`config.mk`:
```
export PLATFORM = ihp-sg13g2
export DESIGN_NAME = state_sequencer_flat
export DESIGN_NICKNAME = d
export VERILOG_FILES = /design/src/rtl/state_sequencer_if.sv /design/src/rtl/state_sequencer.sv /design/src/flat_wrapper.sv
export SDC_FILE = /design/constraint.sdc
export NUM_CORES = 1
export LEC_CHECK = 0
export ABC_CLOCK_PERIOD_IN_PS = 1200
export BUFFER_PORTS_ARGS = -buffer_cell sg13g2_buf_1
export CAP_MARGIN = 5
export CORE_AREA = 18 18 81 84
export CTS_CLUSTER_SIZE = 7
export DETAILED_ROUTE_END_ITERATION = 12
export DIE_AREA = 0 0 99 102
export HOLD_SLACK_MARGIN = 0.06
export SYNTH_ARGS = -nofsm -noshare
export SYNTH_HDL_FRONTEND = slang
export SYNTH_SLANG_ARGS = --single-unit
```
`constraint.sdc`:
```
create_clock -name clk -period 1.2 [get_ports clk]
set_clock_uncertainty 0.1 [all_clocks]
set_input_delay 0.12 -clock clk [delete_from_list [all_inputs] [get_ports clk]]
set_output_delay 0.12 -clock clk [all_outputs]
set_load 0.03 [all_outputs]
```
`src/rtl/state_sequencer_if.sv`:
```
// state_sequencer_if: control and status bundle between a host and state_sequencer
interface state_sequencer_if;
  logic       start;
  logic [2:0] mode;
  logic       step_done;
  logic       abort;
  logic       clear;
  logic [3:0] current_state;
  logic [2:0] selector;
  logic [3:0] step_cnt;
  logic       busy;
  logic       done;
  logic       err;
  modport master(
    output start, mode, step_done, abort, clear,
    input  current_state, selector, step_cnt, busy, done, err
  );
  modport slave(
    input  start, mode, step_done, abort, clear,
    output current_state, selector, step_cnt, busy, done, err
  );
endinterface

```
`src/rtl/state_sequencer.sv`:
```
// state_sequencer: IDLE/LOAD/RUN/DONE step sequencer; SEQ_TIMEOUT_EN adds a RUN stall timeout into ERROR
module state_sequencer #(
  parameter int NUM_STEPS = 8,
  parameter int TIMEOUT   = 255
) (
  input logic              clk,
  input logic              rst_n,
  state_sequencer_if.slave bus
);
  localparam logic [3:0] IDLE  = 4'd0;
  localparam logic [3:0] LOAD  = 4'd1;
  localparam logic [3:0] RUN   = 4'd2;
  localparam logic [3:0] DONE  = 4'd3;
  localparam logic [3:0] ERROR = 4'd15;
  logic [3:0] r_state;
  logic [3:0] w_next;
  logic [2:0] r_sel;
  logic [3:0] r_cnt;
  logic       w_last;
  logic       w_tmo;
  assign w_last = r_cnt == 4'(NUM_STEPS - 1);
`ifdef SEQ_TIMEOUT_EN
  logic [7:0] r_idle;
  assign w_tmo = r_idle == 8'(TIMEOUT - 1);
  // idle-cycle counter: cleared in LOAD and on each step, saturating count of stalled RUN cycles
  always_ff @(posedge clk or negedge rst_n) begin
    if (!rst_n) r_idle <= 8'd0;
    else if (r_state == LOAD || (r_state == RUN && bus.step_done)) r_idle <= 8'd0;
    else if (r_state == RUN && r_idle != 8'hFF) r_idle <= r_idle + 8'd1;
  end
`else
  logic w_unused;
  assign w_tmo    = 1'b0;
  assign w_unused = bus.clear | (TIMEOUT == 0);
`endif
  // next-state decode; abort outranks step_done and timeout, unknown codes fall back to IDLE
  always_comb begin
    w_next = IDLE;
    case (r_state)
      IDLE:    w_next = bus.start ? LOAD : IDLE;
      LOAD:    w_next = bus.abort ? IDLE : RUN;
      RUN:     w_next = bus.abort ? IDLE : bus.step_done ? (w_last ? DONE : RUN) : w_tmo ? ERROR : RUN;
      DONE:    w_next = IDLE;
`ifdef SEQ_TIMEOUT_EN
      ERROR:   w_next = bus.clear ? IDLE : ERROR;
`endif
      default: w_next = IDLE;
    endcase
  end
  // state, latched mode and step count; count holds through IDLE until the next accepted start
  always_ff @(posedge clk or negedge rst_n) begin
    if (!rst_n) begin
      r_state <= IDLE;
      r_sel   <= 3'd0;
      r_cnt   <= 4'd0;
    end else begin
      r_state <= w_next;
      if (r_state == IDLE && bus.start) begin
        r_sel <= bus.mode;
        r_cnt <= 4'd0;
      end else if (r_state == RUN && !bus.abort && bus.step_done) begin
        r_cnt <= r_cnt + 4'd1;
      end
    end
  end
  assign bus.current_state = r_state;
  assign bus.selector      = r_sel;
  assign bus.step_cnt      = r_cnt;
  assign bus.busy          = r_state == LOAD || r_state == RUN;
  assign bus.done          = r_state == DONE;
  assign bus.err           = r_state == ERROR;
endmodule

```
`src/flat_wrapper.sv`:
```
// flat-port wrapper written by rule: the top's interface ports become plain ports
module state_sequencer_flat 
#(
  parameter int NUM_STEPS = 8,
  parameter int TIMEOUT   = 255
)
  (clk, rst_n, bus_start, bus_mode, bus_step_done, bus_abort, bus_clear, bus_current_state, bus_selector, bus_step_cnt, bus_busy, bus_done, bus_err);
  state_sequencer_if bus_i ();
  input logic clk;
  input logic rst_n;
  input wire logic [$bits(bus_i.start)-1:0] bus_start;
  input wire logic [$bits(bus_i.mode)-1:0] bus_mode;
  input wire logic [$bits(bus_i.step_done)-1:0] bus_step_done;
  input wire logic [$bits(bus_i.abort)-1:0] bus_abort;
  input wire logic [$bits(bus_i.clear)-1:0] bus_clear;
  output wire logic [$bits(bus_i.current_state)-1:0] bus_current_state;
  output wire logic [$bits(bus_i.selector)-1:0] bus_selector;
  output wire logic [$bits(bus_i.step_cnt)-1:0] bus_step_cnt;
  output wire logic [$bits(bus_i.busy)-1:0] bus_busy;
  output wire logic [$bits(bus_i.done)-1:0] bus_done;
  output wire logic [$bits(bus_i.err)-1:0] bus_err;
  assign bus_i.start = bus_start;
  assign bus_i.mode = bus_mode;
  assign bus_i.step_done = bus_step_done;
  assign bus_i.abort = bus_abort;
  assign bus_i.clear = bus_clear;
  assign bus_current_state = bus_i.current_state;
  assign bus_selector = bus_i.selector;
  assign bus_step_cnt = bus_i.step_cnt;
  assign bus_busy = bus_i.busy;
  assign bus_done = bus_i.done;
  assign bus_err = bus_i.err;
  state_sequencer #(.NUM_STEPS(NUM_STEPS), .TIMEOUT(TIMEOUT)) u_core (.clk(clk), .rst_n(rst_n), .bus(bus_i));
endmodule
```
==> flow_summary.ini, run 1 <==
[die]
fp.coreArea_mm2 = 0.00401
num_rows = 17
start_util_pct = 20.5
taps = 0
die_area_mm2 = 0.0101
ios = 23
die_x_um = 99
die_h_um = 102

[worst_setup_path]
path_class = input pin to register
path_buf_inv = 2
worstPathMaxFanout = 3
path_cells = dlygate4sd3_1, buf_1, nand2b_2, nor4_2, mux2_1
arrival_ns = 1.04
critPathMaxStageDelay_ns = 0.35
cp-start-kind = input pin
critPathSlowestCell = dlygate4sd3_1
crit_start = bus_abort
cp-end-kind = register
cp_top_family = buffers and inverters
r2r-start = u_core.bus.current_state[0]$_DFF_PN0_
r2r_slack_ns = 0.23
crit_required_ns = 1.14

[drt]
routed_via_density = 5.41
drtAntennaViolNets = 0
firstDrtPassIters = 2
dr.first_iter.drc_count = 24
drt_wl_total_mm = 1.71
wl_metal3_um = 798
wl_metal2_um = 885
wl_metal4_um = 21
vias = 384
top_layer_used = Metal4
drc = 0
wl_per_cell_um = 24.0

[global_route]
first_global_vias = 400
grt_pass1_wl_mm = 2.72
grt_start_max_net_pins = 8
grt_antenna_before_repair = 0
grt_usage_pct = 2.58
grt-ovfl-total = 0

[flow_run]
drv_cap = 0

[synth]
avgSynthCellArea_um2 = 18.7
synth_comb_area_leader = simple AND/OR/NAND/NOR gates
ys_types = 19
synth-simple-area-share_pct = 18.3
synthFlopType = dfrbpq_1
syn-cell-area_um2 = 824
yosysSeqAreaShare_pct = 53.5
synth_common_cells = dfrbpq_1 (9), inv_1 (5), mux2_1 (4)
yosysWarnings = 1
synth_compound_area_share_pct = 5.95
synth_area_leader_cell = dfrbpq_1
yosysMostFrequentCell = dfrbpq_1
synth.top_cell.area_share_pct = 53.5
synth_seq_cells = 9
ys_top_cells_by_area = dfrbpq_1 (54%), mux2_1 (8.8%), mux2_2 (4.8%)
muxShareOfSynthArea_pct = 13.7
synthXorXnorAreaFrac_pct = 1.76
netlist_instances = 44

[timing]
finalHoldViolCount = 0
setup_tns_ns = 0
worst_pin_slew_ns = 0.158
drv_fanout = 0
period_share_pct = 91.6
fmax_mhz = 910
grt_setup_unrepaired = false
setup_viol = 0
drv_slew = 0
period_needed_ns = 1.10
slew_headroom_pct = 93.7

[placed_design]
dp_hpwl_mm = 1.44
io_buffers = 18
routabilityCongestion = 0.499
placed_area_um2 = 962

[finish]
n_antenna_cell = 0
nFillCells = 288
final_area_mm2 = 0.00106
area_growth_pct = 28.6
drive_gt1_share_pct = 11.3
final_nets = 81

[min_path]
hold_class = input pin to async pin

[power]
swShare_pct = 26.6
p_clk_share_pct = 14.1
combPwrFrac_pct = 25.0
pwr-share-seq_pct = 60.9
p_sw_uw = 220
p_int_uw = 605
p_leak_nw = 187
power_density_mw_per_mm2 = 779
irDropWorstVdd_uv = 1960

[clocking]
tritoncts = built
clk_path_buf_depth = 2
htreeDepth = 1
numCtsBuffers = 3
clkLatencyLatePin_ns = 0.16
clock_sinks = 9
root_buffer = buf_2
cts.clk_slew.worst_paths_ns = 0.06

[run_status]
status = completed
-- power groups by stage --
stage,clock network [mW],registers [mW],logic [mW]
final,0.116,0.503,0.206
after global routing,0.134,0.509,0.228
after CTS,0.121,0.505,0.209
after detailed placement,0,0.511,0.203
after global placement,0,0.508,0.199
after floorplan,0,0.560,0.0858
-- per-layer routing --
layer   track usage [%]  vias up
Metal2             6.77      173
Metal1                -      205
Metal3             3.83        6
Metal4                0        0
Metal5                0        -
-- worst register-to-register path: cells and delay by family (launching register included) --
kind	cells	stage delay, ns
AND/OR/NAND/NOR	1	0.17
buffers and inverters	1	0.14
multiplexers	1	0.20
flip-flops	1	0.26
-- flip-flops by register name, summed over array words and instances, names as in the netlist --
signal,cells
u_core.bus.current_state,2
u_core.bus.step_cnt,4
u_core.bus.selector,3
-- cells in the final DEF (no fill, tap or decap) --
cell,n
and2_1,2
a21o_1,1
dfrbpq_1,9
dlygate4sd3_1,4
nor2b_1,2
buf_1,20
nor2b_2,1
mux2_1,4
o21ai_1,1
tielo,3
nor2_1,1
xor2_1,1
nor4_2,1
inv_1,6
nor3_1,1
nand4_1,2
a21oi_1,3
nand2b_2,1
mux2_2,2
nand3_1,3
buf_2,3
-- area by class of cell --
class / instances / area (µm²) / area share [%]
sequential: 9 / 441 / 41.6
multi-input combinational: 26 / 327 / 30.8
timing repair buffer: 24 / 210 / 19.9
clock buffer: 3 / 27.2 / 2.57
inverter: 5 / 27.2 / 2.57
tie: 3 / 21.8 / 2.05
clock inverter: 1 / 5.44 / 0.514
-- per-stage QoR --
| stage | instances | hold WS [ns] | total power [mW] | util, % | setup slack [ns] |
|---|---|---|---|---|---|
| 4_1_cts | 70 | 0.0650 | 0.835 | 26.0 | 0.105 |
| 3_3_place_gp | 63 | 0.160 | 0.706 | 24.0 | 0.255 |
| 3_5_place_dp | 63 | 0.161 | 0.714 | 24.0 | 0.224 |
| 5_1_grt | 71 | 0.140 | 0.871 | 26.4 | 0.0235 |
| 2_1_floorplan | 46 | 0.0728 | 0.646 | - | 0.179 |
| 6_report | 71 | 0.132 | 0.825 | 26.4 | 0.101 |
-- cell families (layout without fill, tap and decap cells) --
kind of cell | count (synthesis) | after routing
DFF | 9 | 9
other | 1 | 3
buffers and inverters | 8 | 33
xor gates and xnor gates | 1 | 1
AOI/OAI and AO/OA | 5 | 5
and+or+nand+nor | 14 | 14
muxes | 6 | 6
-- final timing paths --
path | depth (start not counted) | endpoint
max | 5 | u_core.bus.step_cnt[3]$_DFFE_PN0P_
min | 1 | u_core.bus.current_state[1]$_DFF_PN0_
max reg2reg | 3 | u_core.bus.selector[1]$_DFFE_PN0P_
min reg2reg | 1 | u_core.bus.selector[0]$_DFFE_PN0P_
max in group asynchronous | 2 | u_core.bus.current_state[0]$_DFF_PN0_
min in group clk | 4 | u_core.bus.step_cnt[0]$_DFFE_PN0P_
-- what timing repair did --
item                                    4_1_cts  5_1_grt
setup buffers                                 0        0
hold buffers                                  3        1
endpoints found under the hold margin         3        1
endpoints found under the setup margin        0        0
resized for setup                             0        0
Note: power is estimated with default switching activity, not from simulation.
==> inputs of run 2 (changes only) <==
Settings changed: ABC_CLOCK_PERIOD_IN_PS 1200 to 1190.
Clock period 1.2 ns to 1.19 ns, I/O delays scaled along.
==> run 2 against run 1 <==
Effect of this change:
- total power increased by 0.73%
- via count decreased by 1.0%
- register-to-register slack lost 0.02 ns
- worst setup slack lost 0.016 ns
- clock-buffer cell count is the same
- worst hold slack got worse by 0.065 ns
- design area fell by 1.5%
- largest cell class unchanged
- non-clock buffer count decreased by 1
- combinational power is essentially flat
==> flow_summary.ini, run 2 (same netlist as run 1, synthesis figures left out) <==
[run_status]
status = completed

[finish]
largest_reg_flops = 4
final_common_cell = buf_1
layout_common_cells = buf_1 (20), dfrbpq_1 (9), inv_1 (6), mux2_1 (4)
fin_cells = 70
drive_gt1_share_pct = 11.4
nFillCells = 285
final_nets = 80
final_area_mm2 = 0.00104
register_area_um2 = 441
area_growth_pct = 26.7
n_antenna_cell = 0
multi_input_area_um2 = 327
final_util_pct = 26.0

[global_route]
grt_use_metal2_pct = 6.63
grt_start_max_net_pins = 8
first_global_vias = 426
grt_pass1_wl_mm = 2.86
grt_antenna_before_repair = 0
grt.metal4_usage_pct = 0
grt-ovfl-total = 0
use_metal3_pct = 4.01
gr-max-usage-layer = Metal2
grt_usage_pct = 2.60

[clocking]
postCtsResizedCells = 0
numCtsBuffers = 3
tritoncts = built
clock_sinks = 9
cts.clk_slew.worst_paths_ns = 0.05
htreeDepth = 1
clk_path_buf_depth = 2
clkLatencyLatePin_ns = 0.15
root_buffer = buf_2

[worst_setup_path]
path_class = input pin to register
cp-end-kind = register
cp-start-kind = input pin
critPathSlowestCell = dlygate4sd3_1
path_buf_inv = 2
crit_required_ns = 1.13
path_cells = dlygate4sd3_1, buf_1, nand2b_2, nor4_2, mux2_1
critPathMaxStageDelay_ns = 0.36
cp_top_family = buffers and inverters
arrival_ns = 1.05
worstPathMaxFanout = 3

[drt]
firstDrtPassIters = 4
dr.first_iter.drc_count = 28
wl_per_cell_um = 24.7
drc = 0
drt_wl_total_mm = 1.73
vias = 380
drtAntennaViolNets = 0
routed_via_density = 5.43

[placed_design]
io_buffers = 18
dp_hpwl_mm = 1.44
routabilityCongestion = 0.496
dp.cells = 63
placed_area_um2 = 962

[timing]
setup_tns_ns = 0
setup_viol = 0
drv_slew = 0
finalHoldViolCount = 0
period_needed_ns = 1.11
grt_setup_unrepaired = false
period_share_pct = 92.9
drv_fanout = 0
worst_pin_slew_ns = 0.154
slew_headroom_pct = 93.9
fmax_mhz = 905

[die]
die_h_um = 102
start_util_pct = 20.5
die_area_mm2 = 0.0101
ios = 23
num_rows = 17
taps = 0
die_x_um = 99
fp.coreArea_mm2 = 0.00401

[power]
power_density_mw_per_mm2 = 797
irDropWorstVdd_uv = 1770
p_leak_nw = 187

[min_path]
hold_class = input pin to register

[flow_run]
drv_cap = 0
run 2: changes by cell type in the layout (fill, tap and decap cells not counted), sizes merged:
cell,delta
dlygate4sd3,-1
run 2: path summary, 6_finish.rpt:
| kind | startpoint | endpoint | slack (ns) | cells after the start |
|---|---|---|---|---|
| worst max register to register | u_core.bus.current_state[0]$_DFF_PN0_ | u_core.bus.selector[1]$_DFFE_PN0P_ | 0.21 | 3 |
| max in group asynchronous | rst_n | u_core.bus.selector[1]$_DFFE_PN0P_ | 0.65 | 2 |
| worst max-delay path | bus_abort | u_core.bus.step_cnt[3]$_DFFE_PN0P_ | 0.08 | 5 |
| worst min register to register | u_core.bus.selector[0]$_DFFE_PN0P_ | u_core.bus.selector[0]$_DFFE_PN0P_ | 0.22 | 1 |
| min in group asynchronous | rst_n | u_core.bus.current_state[1]$_DFF_PN0_ | 0.12 | 1 |
| worst min-delay path | bus_mode[1] | u_core.bus.selector[1]$_DFFE_PN0P_ | 0.07 | 2 |
run 2: where the power goes:
part	internal, mW	total [mW]	switching [mW]
combinational	0.0773	0.207	0.130
clock	0.0526	0.118	0.0652
sequential	0.479	0.506	0.0275
total	0.609	0.831	0.222
run 2: layout make-up:
type	instances	share of cell area, %
clock buffers	3	2.61
multi-input cells	26	31.3
tie cells	3	2.09
inverters	5	2.61
flip-flops and latches	9	42.3
clock inverters	1	0.522
repair buffers	23	18.6
run 2: timing repair:
item	in CTS	in global routing
setup buffers	0	0
hold buffers	2	1
hold endpoints to repair	2	1
run 2: layer usage:
layer / vias to the layer above / routed length, µm
Metal5: - / 0
Metal4: 0 / 19
Metal3: 6 / 779
Metal2: 171 / 927
Metal1: 203 / -
run 2: through the flow:
| stage | worst slack (ns) | hold WS, ns | power, mW |
|---|---|---|---|
| 4_1_cts | 0.0875 | 0.0617 | 0.838 |
| 3_3_place_gp | 0.247 | 0.159 | 0.712 |
| 5_1_grt | 0.0221 | 0.0675 | 0.875 |
| 2_1_floorplan | 0.169 | 0.0718 | 0.651 |
| 6_report | 0.0849 | 0.0678 | 0.831 |
| 3_5_place_dp | 0.214 | 0.163 | 0.720 |
run 2: worst register-to-register path: stages (launching register included):
cell	delay, ns
dfrbpq_1	0.25
inv_1	0.14
and2_1	0.18
mux2_2	0.20
==> inputs of run 3 (changes only) <==
Settings changed: CORE_AREA 18 18 81 84 to 25 25 88 91, DIE_AREA 0 0 99 102 to 0 0 113 116, GPL_ROUTABILITY_DRIVEN set to 0.
==> run 3 against run 2 <==
Effect of this change:
- total power grew 0.13%
- critical path depth is the same
- register-to-register slack is essentially flat
- global-route usage shrank 0.52 points
- critical endpoint unchanged
- largest cell class unchanged
- largest power group unchanged
==> flow_summary.ini, run 3 (same netlist as run 1, synthesis figures left out) <==
[clocking]
clk_path_buf_depth = 2
htreeDepth = 1
numCtsBuffers = 3
tritoncts = built
postCtsResizedCells = 0
root_buffer = buf_2
clock_sinks = 9
clkLatencyLatePin_ns = 0.15
cts.clk_slew.worst_paths_ns = 0.05

[finish]
largest_reg_flops = 4
final_common_cell = buf_1
drive_gt1_share_pct = 11.4
n_antenna_cell = 0
multi_input_area_um2 = 327
register_area_um2 = 441
final_nets = 80
nFillCells = 277
area_growth_pct = 26.7
layout_common_cells = buf_1 (20), dfrbpq_1 (9), inv_1 (6), mux2_1 (4)

[drt]
vias = 366
drt_wl_total_mm = 1.86
firstDrtPassIters = 3
drc = 0
dr.first_iter.drc_count = 22
routed_via_density = 5.23
wl_per_cell_um = 26.6
drtAntennaViolNets = 0

[power]
pwr-share-seq_pct = 61.2
irDropWorstVdd_uv = 2440
p_clk_share_pct = 13.8
swShare_pct = 26.8
combPwrFrac_pct = 25.0
power_density_mw_per_mm2 = 798
p_sw_uw = 223
p_int_uw = 609
p_leak_nw = 189

[worst_setup_path]
critPathSlowestCell = dlygate4sd3_1
cp-end-kind = register
crit_required_ns = 1.13
path_class = input pin to register
arrival_ns = 1.05
critPathMaxStageDelay_ns = 0.36
path_cells = dlygate4sd3_1, buf_1, nand2b_2, nor4_2, mux2_1
worstPathMaxFanout = 3
cp-start-kind = input pin

[timing]
setup_tns_ns = 0
timing.hold.ws_ns = 0.0688
slew_headroom_pct = 93.6
grt_setup_unrepaired = false
period_share_pct = 93.4
drv_slew = 0
period_needed_ns = 1.11
fmax_mhz = 900
setup_viol = 0
worst_pin_slew_ns = 0.161
finalHoldViolCount = 0
drv_fanout = 0

[die]
num_rows = 17
taps = 0
die_h_um = 116
start_util_pct = 20.5
ios = 23
fp.coreArea_mm2 = 0.00401
die_x_um = 113
die_area_mm2 = 0.0131

[placed_design]
io_buffers = 18

[global_route]
grt_antenna_before_repair = 0
grt_usage_pct = 2.07
grt-ovfl-total = 0
first_global_vias = 396
grt_pass1_wl_mm = 2.80
grt_start_max_net_pins = 8

[min_path]
hold_class = input pin to register

[flow_run]
drv_cap = 0

[run_status]
status = completed
==> run 3: cell counts in the layout (fill, tap and decap cells not counted) <==
Identical to the previous run, type by type.
==> run 3: routing by layer <==
layer	up-vias	wire (µm)	GRT usage, %
Metal5	-	0	0
Metal4	0	5	0
Metal1	204	-	-
Metal2	160	1020	5.34
Metal3	2	838	3.16
==> run 3: cell type report <==
type	count	area share, %
tie cells	3	2.09
inverters	5	2.61
flip-flops and latches	9	42.3
clock buffers	3	2.61
multi-input cells	26	31.3
clock inverters	1	0.522
repair buffers	23	18.6
==> run 3: through the flow <==
stage / setup slack (ns) / utilization (%) / instance area, µm² / power (mW) / instances
6_report: 0.0787 / 26.0 / 1040 / 0.832 / 70
5_1_grt: 0.0332 / 26.0 / 1040 / 0.872 / 70
4_1_cts: 0.0907 / 25.2 / 1010 / 0.838 / 68
3_5_place_dp: 0.217 / 24.0 / 962 / 0.724 / 63
3_3_place_gp: 0.243 / 24.0 / 962 / 0.716 / 63
2_1_floorplan: 0.169 / - / 838 / 0.651 / 46
==> run 3: worst paths after layout <==
path                                                       start                                     to  cells after the start  slack [ns]
min                                                  bus_mode[1]     u_core.bus.selector[1]$_DFFE_PN0P_                      2        0.07
max reg2reg                u_core.bus.current_state[0]$_DFF_PN0_     u_core.bus.selector[2]$_DFFE_PN0P_                      3        0.20
min in group asynchronous                                  rst_n  u_core.bus.current_state[1]$_DFF_PN0_                      1        0.12
max                                                    bus_abort     u_core.bus.step_cnt[3]$_DFFE_PN0P_                      5        0.08
min reg2reg                   u_core.bus.selector[0]$_DFFE_PN0P_     u_core.bus.selector[0]$_DFFE_PN0P_                      1        0.22
max in group asynchronous                                  rst_n     u_core.bus.selector[1]$_DFFE_PN0P_                      2        0.65
==> run 3: repair_timing <==
action | 4_1_cts | 5_1_grt
hold buffers | 1 | 2
setup buffers | 0 | 0
hold endpoints to repair | 1 | 2
==> run 3: power by group through the flow <==
stage          clock [mW]  sequential (mW)  combinational [mW]
6_report            0.115            0.509               0.208
5_1_grt             0.131            0.514               0.227
4_1_cts             0.118            0.510               0.210
3_5_place_dp            0            0.516               0.207
3_3_place_gp            0            0.513               0.204
2_1_floorplan           0            0.565              0.0865
==> run 3: worst max-delay path, delay by kind of cell <==
kind	cells	cell delay (ns)
buffers and inverters	2	0.44
and+or+nand+nor	2	0.30
muxes	1	0.19
